--- src/rtl/turfio_ps_ctrl.sv ---
// turfio_ps_ctrl
//   Drives the fine phase-shift port of an MMCM. A request asks for N
//   increment steps; each step is one PSEN pulse followed by a wait for
//   PSDONE. The accumulated phase is tracked modulo PHASE_WRAP, which is the
//   number of fine steps in one RXCLK period.
//
//   Optional build macro: TURFIO_PS_TIMEOUT_EN
//     When defined, a step that waits PS_TIMEOUT clocks without PSDONE is
//     abandoned. The request ends and err_o is set.
//
// Ports
//   clk_i         phase-shift clock (MMCM PSCLK), the only clock
//   rst_n_i       synchronous active-low reset
//   locked_i      MMCM LOCKED (asynchronous, synchronized here)
//   step_valid_i  request to apply step_count_i increments
//   step_count_i  number of increments, sampled on acceptance
//   step_ready_o  idle with a valid lock; accept = valid & ready
//   ps_en_o       MMCM PSEN, single-cycle pulse
//   ps_done_i     MMCM PSDONE
//   phase_o       accumulated phase, 0..PHASE_WRAP-1
//   busy_o        request in progress
//   err_o         sticky error (timeout or lock loss mid-request)
//   err_clr_i     clears err_o; a simultaneous new error wins
module turfio_ps_ctrl #(
  parameter int PHASE_WRAP = 672,
  parameter int PS_TIMEOUT = 63
) (
  input  logic        clk_i,
  input  logic        rst_n_i,
  input  logic        locked_i,
  input  logic        step_valid_i,
  input  logic [15:0] step_count_i,
  output logic        step_ready_o,
  output logic        ps_en_o,
  input  logic        ps_done_i,
  output logic [9:0]  phase_o,
  output logic        busy_o,
  output logic        err_o,
  input  logic        err_clr_i
);

  typedef enum logic [1:0] {
    IDLE  = 2'd0,
    ISSUE = 2'd1,
    WAIT  = 2'd2
  } state_t;

  // Two-stage synchronizer for the asynchronous LOCKED input.
  (* ASYNC_REG = "TRUE" *) logic lock_meta_q;
  (* ASYNC_REG = "TRUE" *) logic lock_sync_q;

  always_ff @(posedge clk_i) begin
    if (!rst_n_i) begin
      lock_meta_q <= 1'b0;
      lock_sync_q <= 1'b0;
    end else begin
      lock_meta_q <= locked_i;
      lock_sync_q <= lock_meta_q;
    end
  end

  state_t      state_q;
  logic [15:0] remaining_q;
  logic [9:0]  phase_q;
  logic        ps_en_q;
  logic        busy_q;
  logic        err_q;
  logic        err_set;
  logic        timeout_hit;

`ifdef TURFIO_PS_TIMEOUT_EN
  localparam int TW = $clog2(PS_TIMEOUT + 1);
  logic [TW-1:0] to_cnt_q;

  // The counter holds k during the (k+1)-th WAIT cycle. Expiry is declared
  // at the end of the PS_TIMEOUT-th WAIT cycle.
  assign timeout_hit = (state_q == WAIT) && !ps_done_i &&
                       (to_cnt_q == TW'(PS_TIMEOUT - 1));
`else
  logic unused_timeout_param;
  assign unused_timeout_param = (PS_TIMEOUT != 0);
  assign timeout_hit = 1'b0;
`endif

  // Losing lock aborts a request in flight. Losing lock in IDLE is not an error.
  assign err_set = (!lock_sync_q && (state_q != IDLE)) ||
                   (lock_sync_q && timeout_hit);

  always_ff @(posedge clk_i) begin
    if (!rst_n_i) begin
      state_q     <= IDLE;
      remaining_q <= 16'd0;
      phase_q     <= 10'd0;
      ps_en_q     <= 1'b0;
      busy_q      <= 1'b0;
      err_q       <= 1'b0;
`ifdef TURFIO_PS_TIMEOUT_EN
      to_cnt_q    <= '0;
`endif
    end else begin
      ps_en_q <= 1'b0;

      if (err_set) begin
        err_q <= 1'b1;
      end else if (err_clr_i) begin
        err_q <= 1'b0;
      end

      if (!lock_sync_q) begin
        state_q     <= IDLE;
        remaining_q <= 16'd0;
        phase_q     <= 10'd0;
        busy_q      <= 1'b0;
      end else begin
        case (state_q)
          IDLE: begin
            if (step_valid_i) begin
              remaining_q <= step_count_i;
              if (step_count_i != 16'd0) begin
                state_q <= ISSUE;
                ps_en_q <= 1'b1;
                busy_q  <= 1'b1;
              end
            end
          end

          ISSUE: begin
            state_q <= WAIT;
`ifdef TURFIO_PS_TIMEOUT_EN
            to_cnt_q <= '0;
`endif
          end

          WAIT: begin
            if (ps_done_i) begin
              if (phase_q == 10'(PHASE_WRAP - 1)) begin
                phase_q <= 10'd0;
              end else begin
                phase_q <= phase_q + 10'd1;
              end
              remaining_q <= remaining_q - 16'd1;
              if (remaining_q == 16'd1) begin
                state_q <= IDLE;
                busy_q  <= 1'b0;
              end else begin
                state_q <= ISSUE;
                ps_en_q <= 1'b1;
              end
            end else if (timeout_hit) begin
              remaining_q <= 16'd0;
              state_q     <= IDLE;
              busy_q      <= 1'b0;
            end
`ifdef TURFIO_PS_TIMEOUT_EN
            else begin
              to_cnt_q <= to_cnt_q + TW'(1);
            end
`endif
          end

          default: begin
            state_q <= IDLE;
            busy_q  <= 1'b0;
          end
        endcase
      end
    end
  end

  assign step_ready_o = (state_q == IDLE) && lock_sync_q;
  assign ps_en_o      = ps_en_q;
  assign busy_o       = busy_q;
  assign phase_o      = phase_q;
  assign err_o        = err_q;

endmodule
--- config.mk ---
export PLATFORM = asap7
export DESIGN_NAME = turfio_ps_ctrl
export DESIGN_NICKNAME = d
export VERILOG_FILES = /design/src/rtl/turfio_ps_ctrl.sv
export SDC_FILE = /design/constraint.sdc
export NUM_CORES = 1
export LEC_CHECK = 0
export BUFFER_PORTS_ARGS = -buffer_cell BUFx2_ASAP7_75t_R
export CELL_PAD_IN_SITES_DETAIL_PLACEMENT = 2
export CELL_PAD_IN_SITES_GLOBAL_PLACEMENT = 2
export CORE_MARGIN = 2
export CORE_UTILIZATION = 36
export CORNER = TC
export CTS_CLUSTER_DIAMETER = 5
export DETAILED_ROUTE_END_ITERATION = 8
export PLACE_DENSITY_LB_ADDON = 0.1
export SYNTH_ARGS = -nofsm -noshare
export SYNTH_HDL_FRONTEND = slang
export SYNTH_SLANG_ARGS = --single-unit
--- constraint.sdc ---
# times in ps, capacitances in fF
create_clock -name clk_i -period 330 [get_ports clk_i]
set_input_delay 82.5 -clock clk_i [delete_from_list [all_inputs] [get_ports clk_i]]
set_output_delay 82.5 -clock clk_i [all_outputs]
set_load 2 [all_outputs]
==> impl_metrics.tcl, run 1 <==
set metrics [dict create \
    yosys.area.top_type_share_pct 34.46 \
    fmax_ghz 3.152 \
    crit_type "reg2out" \
    setup_viol 0 \
    slew_viol_final 0 \
    cp_max_fo 12 \
    die_width_um 12.81 \
    cp.required_ps 248 \
    ys_types 34 \
    r2r_cells 5 \
    dr.first_iter.drc_count 37 \
    grt_pass1_wl_mm 1.129 \
    synthTopCellsByArea "DFFHQNx1 34%, AO21x1 6.9%, AND2x2 5.0%" \
    cts_root_buffer "BUFx2" \
    fin_ws_ps 12.77 \
    drtPass1Iterations 2 \
    period_needed_ps 317.2 \
    end_kind "primary output" \
    place_hpwl_um 554.6 \
    fin_skew_ps 5.278 \
    portBuffers 35 \
    m4_length_um 40 \
    dp_worst_setup_slack_ps 35.72 \
    min_path_type "in2reg" \
    ys_ff_latch 33 \
    wl_m2_um 297 \
    ys_async_sr_fraction_pct 0 \
    seq_area_frac_synth_pct 34.46 \
    syn_area_um2 27.92 \
    yosys.area.top_type "DFFHQNx1" \
    p_per_area_nw_per_um2 6607 \
    worst_slew_pin_slew_ps 78.18 \
    crit_arrival_ps 235 \
    gp_congestion 0.5719 \
    area_growth_pct 16.92 \
    cts_max_level 2 \
    synth-main-ff-cell "DFFHQNx1" \
    cts_sinks 33 \
    synth_nets 249 \
    vias 2203 \
    wl_um 710 \
    clk_path_buf_depth 2 \
    post_dp_cell_area_um2 32.00 \
    max-cap-violations 0 \
    antenna_left 0 \
    dieArea_um2 164.0 \
    grt_remaining_overflow 0 \
    numCtsBuffers 5 \
    grt_pass1_vias 2275 \
    clk_pin_slew_worst_paths_ps 32 \
    core_um2 75.58 \
    hold_viol_final 0 \
    ff2ff_setup_slack_ps 47 \
    p_leak_nw 29.97 \
    die_h_um 12.81 \
    peakVddDrop_uv 1769 \
    period_share_pct 96.13 \
    rsz0062_at_grt "false" \
    clkLatencyLatePin_ps 53 \
    start_util_pct 36.94 \
    max-slew-margin-rel_pct 75.57 \
    synth_cells 227 \
    finalHoldWorstSlack_ps 43.45 \
    grt_use_total_pct 5.325 \
    status "completed" \
    route.detailed.drc 0 \
    yosys_warnings 1 \
    num_rows 32 \
    cts_setup_buffers 0 \
    avgSynthCellArea_um2 0.1230 \
    finalNetCount 288 \
    grt_max_degree 20 \
    final_area_um2 32.64 \
    diodes 0 \
    tns_ps 0 \
    total_power_uw 215.7 \
    viasPerCell 6.656 \
    drive_gt1_share_pct 35.96 \
    ctsHoldBuffers 0 \
    cp-start-kind "flip-flop" \
    pin_count 36 \
    cts_tree "done" \
    holdPathStages 2 \
    drt-wirelength-per-cell_um 2.145 \
    wl_m3_um 347 \
]
## layer usage
metal / share of wire, % / up-vias / global-route usage [%]
M7: 0 / - / 0
M6: 0 / 0 / 0
M5: 3.5 / 0 / 1.510
M4: 5.6 / 26 / 2.005
M3: 49 / 83 / 11.00
M2: 42 / 1202 / 11.21
M1: - / 892 / -
## registers in the layout, indices dropped and copies added (netlist names)
signal / cells
lock_sync_q: 1
remaining_q: 16
phase_o: 10
state_q: 2
lock_meta_q: 1
err_o: 1
busy_o: 1
ps_en_o: 1
## path summary, 6_finish.rpt
check                              start                            to
max              state_q[0]$_SDFFE_PN0P_                  step_ready_o
min                             locked_i        lock_meta_q$_SDFF_PN0_
max reg2reg  remaining_q[3]$_SDFFE_PN0P_  remaining_q[11]$_SDFFE_PN0P_
min reg2reg       lock_meta_q$_SDFF_PN0_        lock_sync_q$_SDFF_PN0_
## synth_stat cells, drive strengths merged (8+ instances only)
library cell,instances
DFFHQN,33
INV,26
AO21,23
AND2,17
AND3,15
NAND2,13
BUF,10
OA21,10
OA211,8
OAI21,8
OR3,8
## layout make-up
cell class	count	area, um2
fill	508	42.94
inverter	26	1.166
clock inverter	1	0.07290
timing repair buffer	42	3.222
multi-input combinational	158	16.13
tap	64	1.866
sequential	33	9.637
clock buffer	7	0.5540
## power breakdown
| part | leakage (nW) | switching, mW | internal [mW] |
|---|---|---|---|
| Sequential | 7.30 | 0.00108 | 0.119 |
| Combinational | 22.0 | 0.0142 | 0.0138 |
| Clock | 0.622 | 0.0426 | 0.0251 |
| Total | 30.0 | 0.0579 | 0.158 |
## worst max-delay path, stage by stage (launching register included)
cell	delay (ps)
DFFHQNx2	85
BUFx6f	33
AND2x2	24
AND2x2	20
BUFx2	21
## cells by family after synthesis
logic type	after synthesis	share of synthesized area [%]
and+or+nand+nor	83	27.68
AOI/OAI and AO/OA	72	28.30
buffers and inverters	36	7.781
DFF	33	34.46
xor gates and xnor gates	3	1.775
## through the flow
step / instances / util [%]
finish: 331 / 43.19
detailed placement: 323 / 42.34
CTS: 331 / 43.17
global route: 331 / 43.19
floorplan: 227 / -
global placement: 323 / 42.34
## cell usage in the layout (no fill, tap or decap), drive strengths merged
cell type	synthesis	routed
OA21	10	10
OR3	8	8
OA211	8	8
AND4	7	7
OA31	1	1
INV	26	27
NAND2	13	13
AO32	7	7
OR5	3	3
OAI21	8	8
AND2	17	17
AOI22	1	1
AOI211	1	1
XNOR2	3	3
AND5	3	3
AO21	23	23
OR4	7	7
DFFHQN	33	33
AO22	4	4
NOR2	7	7
AND3	15	15
OAI22	2	2
OR2	3	3
AOI21	7	7
BUF	10	49
## what timing repair did
item / 4_1_cts / 5_1_grt
gates resized for setup: 0 / 1
hold endpoints to repair: 0 / 0
endpoints found under the setup margin: 0 / 1
Note: power is estimated with default switching activity, not from simulation.
==> inputs of run 2 (changes only) <==
--- a/config.mk
+++ b/config.mk
@@ -8,12 +8,13 @@
 export BUFFER_PORTS_ARGS = -buffer_cell BUFx2_ASAP7_75t_R
 export CELL_PAD_IN_SITES_DETAIL_PLACEMENT = 2
 export CELL_PAD_IN_SITES_GLOBAL_PLACEMENT = 2
+export CORE_ASPECT_RATIO = 2
 export CORE_MARGIN = 2
 export CORE_UTILIZATION = 36
 export CORNER = TC
 export CTS_CLUSTER_DIAMETER = 5
 export DETAILED_ROUTE_END_ITERATION = 8
-export PLACE_DENSITY_LB_ADDON = 0.1
+export PLACE_DENSITY_LB_ADDON = 0.12
 export SYNTH_ARGS = -nofsm -noshare
 export SYNTH_HDL_FRONTEND = slang
 export SYNTH_SLANG_ARGS = --single-unit
==> impl_metrics.tcl, run 2 (synthesis results as in run 1) <==
set metrics [dict create \
    finalNetCount 287 \
    dp_cells 348 \
    end_kind "primary output" \
    cts_setup_buffers 0 \
    cts_max_level 2 \
    die_h_um 16.45 \
    cts_sinks 33 \
    viasPerCell 6.202 \
    cts_resized 0 \
    cp.required_ps 248 \
    layout.cells.non_filler 356 \
    final_common_cell "BUFx2" \
    grt_remaining_overflow 0 \
    min_path_type "in2reg" \
    setup_viol 0 \
    die_width_um 10.23 \
    drtPass1Iterations 3 \
    crit_arrival_ps 218 \
    p_leak_nw 30.38 \
    num_rows 45 \
    fin_skew_ps 3.047 \
    power_frac_comb_pct 11.3 \
    dieArea_um2 168.3 \
    wl_m3_um 450 \
    hold_viol_final 0 \
    antenna_left 0 \
    cp-start-kind "flip-flop" \
    fmax_ghz 3.327 \
    p_clk_share_pct 40.1 \
    p_per_area_nw_per_um2 7348 \
    pin_count 36 \
    worst_slew_pin_slew_ps 81.34 \
    cp_max_fo 8 \
    r2r_cells 6 \
    p_int_uw 188.5 \
    period_needed_ps 300.6 \
    vias 2208 \
    start_util_pct 37.33 \
    fillCellCount 536 \
    tns_ps 0 \
    slew_viol_final 0 \
    rsz0062_at_grt "false" \
    grt_pass1_vias 2316 \
    largest_reg_flops 16 \
    numCtsBuffers 5 \
    m4_length_um 41 \
    max-slew-margin-rel_pct 74.58 \
    max-cap-violations 0 \
    cp-startpoint "state_q[0]$_SDFFE_PN0P_" \
    regArea_um2 9.623 \
    regMostFlops "remaining_q" \
    drt-wirelength-per-cell_um 2.149 \
    layout_common_cells "36 x BUFx2, 33 x DFFHQNx1, 25 x INVx1, 22 x AO21x1, 16 x AND2x2" \
    core_um2 74.80 \
    seqPwrFrac_pct 48.6 \
    wl_m2_um 243 \
    period_share_pct 91.08 \
    grt_pass1_wl_mm 1.205 \
    ff2ff_setup_slack_ps 48 \
    grt_max_degree 20 \
    clk_path_buf_depth 2 \
    peakVddDrop_uv 2143 \
    reg2reg_to "remaining_q[9]$_SDFFE_PN0P_" \
    cts_root_buffer "BUFx4" \
    route.detailed.drc 0 \
    status "completed" \
    dr.first_iter.drc_count 36 \
    wl_um 765 \
    portBuffers 35 \
    clkLatencyLatePin_ps 56 \
    ctsHoldBuffers 0 \
    clk_pin_slew_worst_paths_ps 22 \
    diodes 0 \
    area_growth_pct 20.57 \
    power_switching_uw 58.83 \
    drive_gt1_share_pct 35.34 \
    multi_input_area_um2 16.13 \
    gp_congestion 0.5374 \
    swShare_pct 23.78 \
    cp-endpoint "step_ready_o" \
    place_hpwl_um 611.1 \
    cts_tree "done" \
    crit_type "reg2out" \
    worstReg2RegStart "state_q[1]$_SDFFE_PN0P_" \
    grt_use_total_pct 5.811 \
]
[run 2: cell type report]
| type | count | area share, % |
|---|---|---|
| clock buffer | 8 | 2.945 |
| multi-input combinational | 158 | 47.90 |
| timing repair buffer | 41 | 9.311 |
| sequential | 33 | 28.58 |
| inverter | 26 | 3.465 |
| tap | 90 | 7.796 |
[run 2: critical path, cell delays in order, from the launching register on]
cell and delay (ps):
DFFHQNx1 84, AND2x2 36, AND2x2 21, BUFx2 20
[run 2: worst min path at each step]
stage	from	endpoint	slack, ps	cells after the start
final	locked_i	lock_meta_q$_SDFF_PN0_	45	2
after detailed placement	lock_meta_q$_SDFF_PN0_	lock_sync_q$_SDFF_PN0_	61	2
after global routing	locked_i	lock_meta_q$_SDFF_PN0_	42	2
after global placement	lock_meta_q$_SDFF_PN0_	lock_sync_q$_SDFF_PN0_	61	2
after CTS	locked_i	lock_meta_q$_SDFF_PN0_	44	2
after floorplan	remaining_q[15]$_SDFFE_PN0P_	remaining_q[15]$_SDFFE_PN0P_	58	1
[run 2: layer usage]
metal,vias up,part of all wire (%),global-route usage [%]
M2,1228,32,9.109
M5,0,3.9,2.003
M6,0,0,0
M4,24,5.4,2.078
M1,891,-,-
M3,65,59,14.43
M7,-,0,0
[run 2: metrics by stage]
| stage | power, mW | utilization (%) | setup WS (ps) | cell area, um2 | hold WS (ps) |
|---|---|---|---|---|---|
| global placement | 0.1531 | 43.68 | 37.98 | 32.67 | 60.66 |
| finish | 0.2474 | 45.01 | 29.43 | 33.67 | 44.57 |
| floorplan | 0.1454 | - | 70.98 | 27.92 | 58.50 |
| global route | 0.2527 | 45.01 | 19.90 | 33.67 | 42.32 |
| detailed placement | 0.1534 | 43.68 | 34.40 | 32.67 | 61.36 |
| CTS | 0.2480 | 45.01 | 27.05 | 33.67 | 43.54 |
[run 2: power by group through the flow]
stage	clock network (mW)	logic, mW	registers [mW]
6_report	0.0991	0.0281	0.120
5_1_grt	0.103	0.0295	0.120
4_1_cts	0.0995	0.0283	0.120
3_5_place_dp	0	0.0282	0.125
3_3_place_gp	0	0.0280	0.125
2_1_floorplan	0	0.0204	0.125
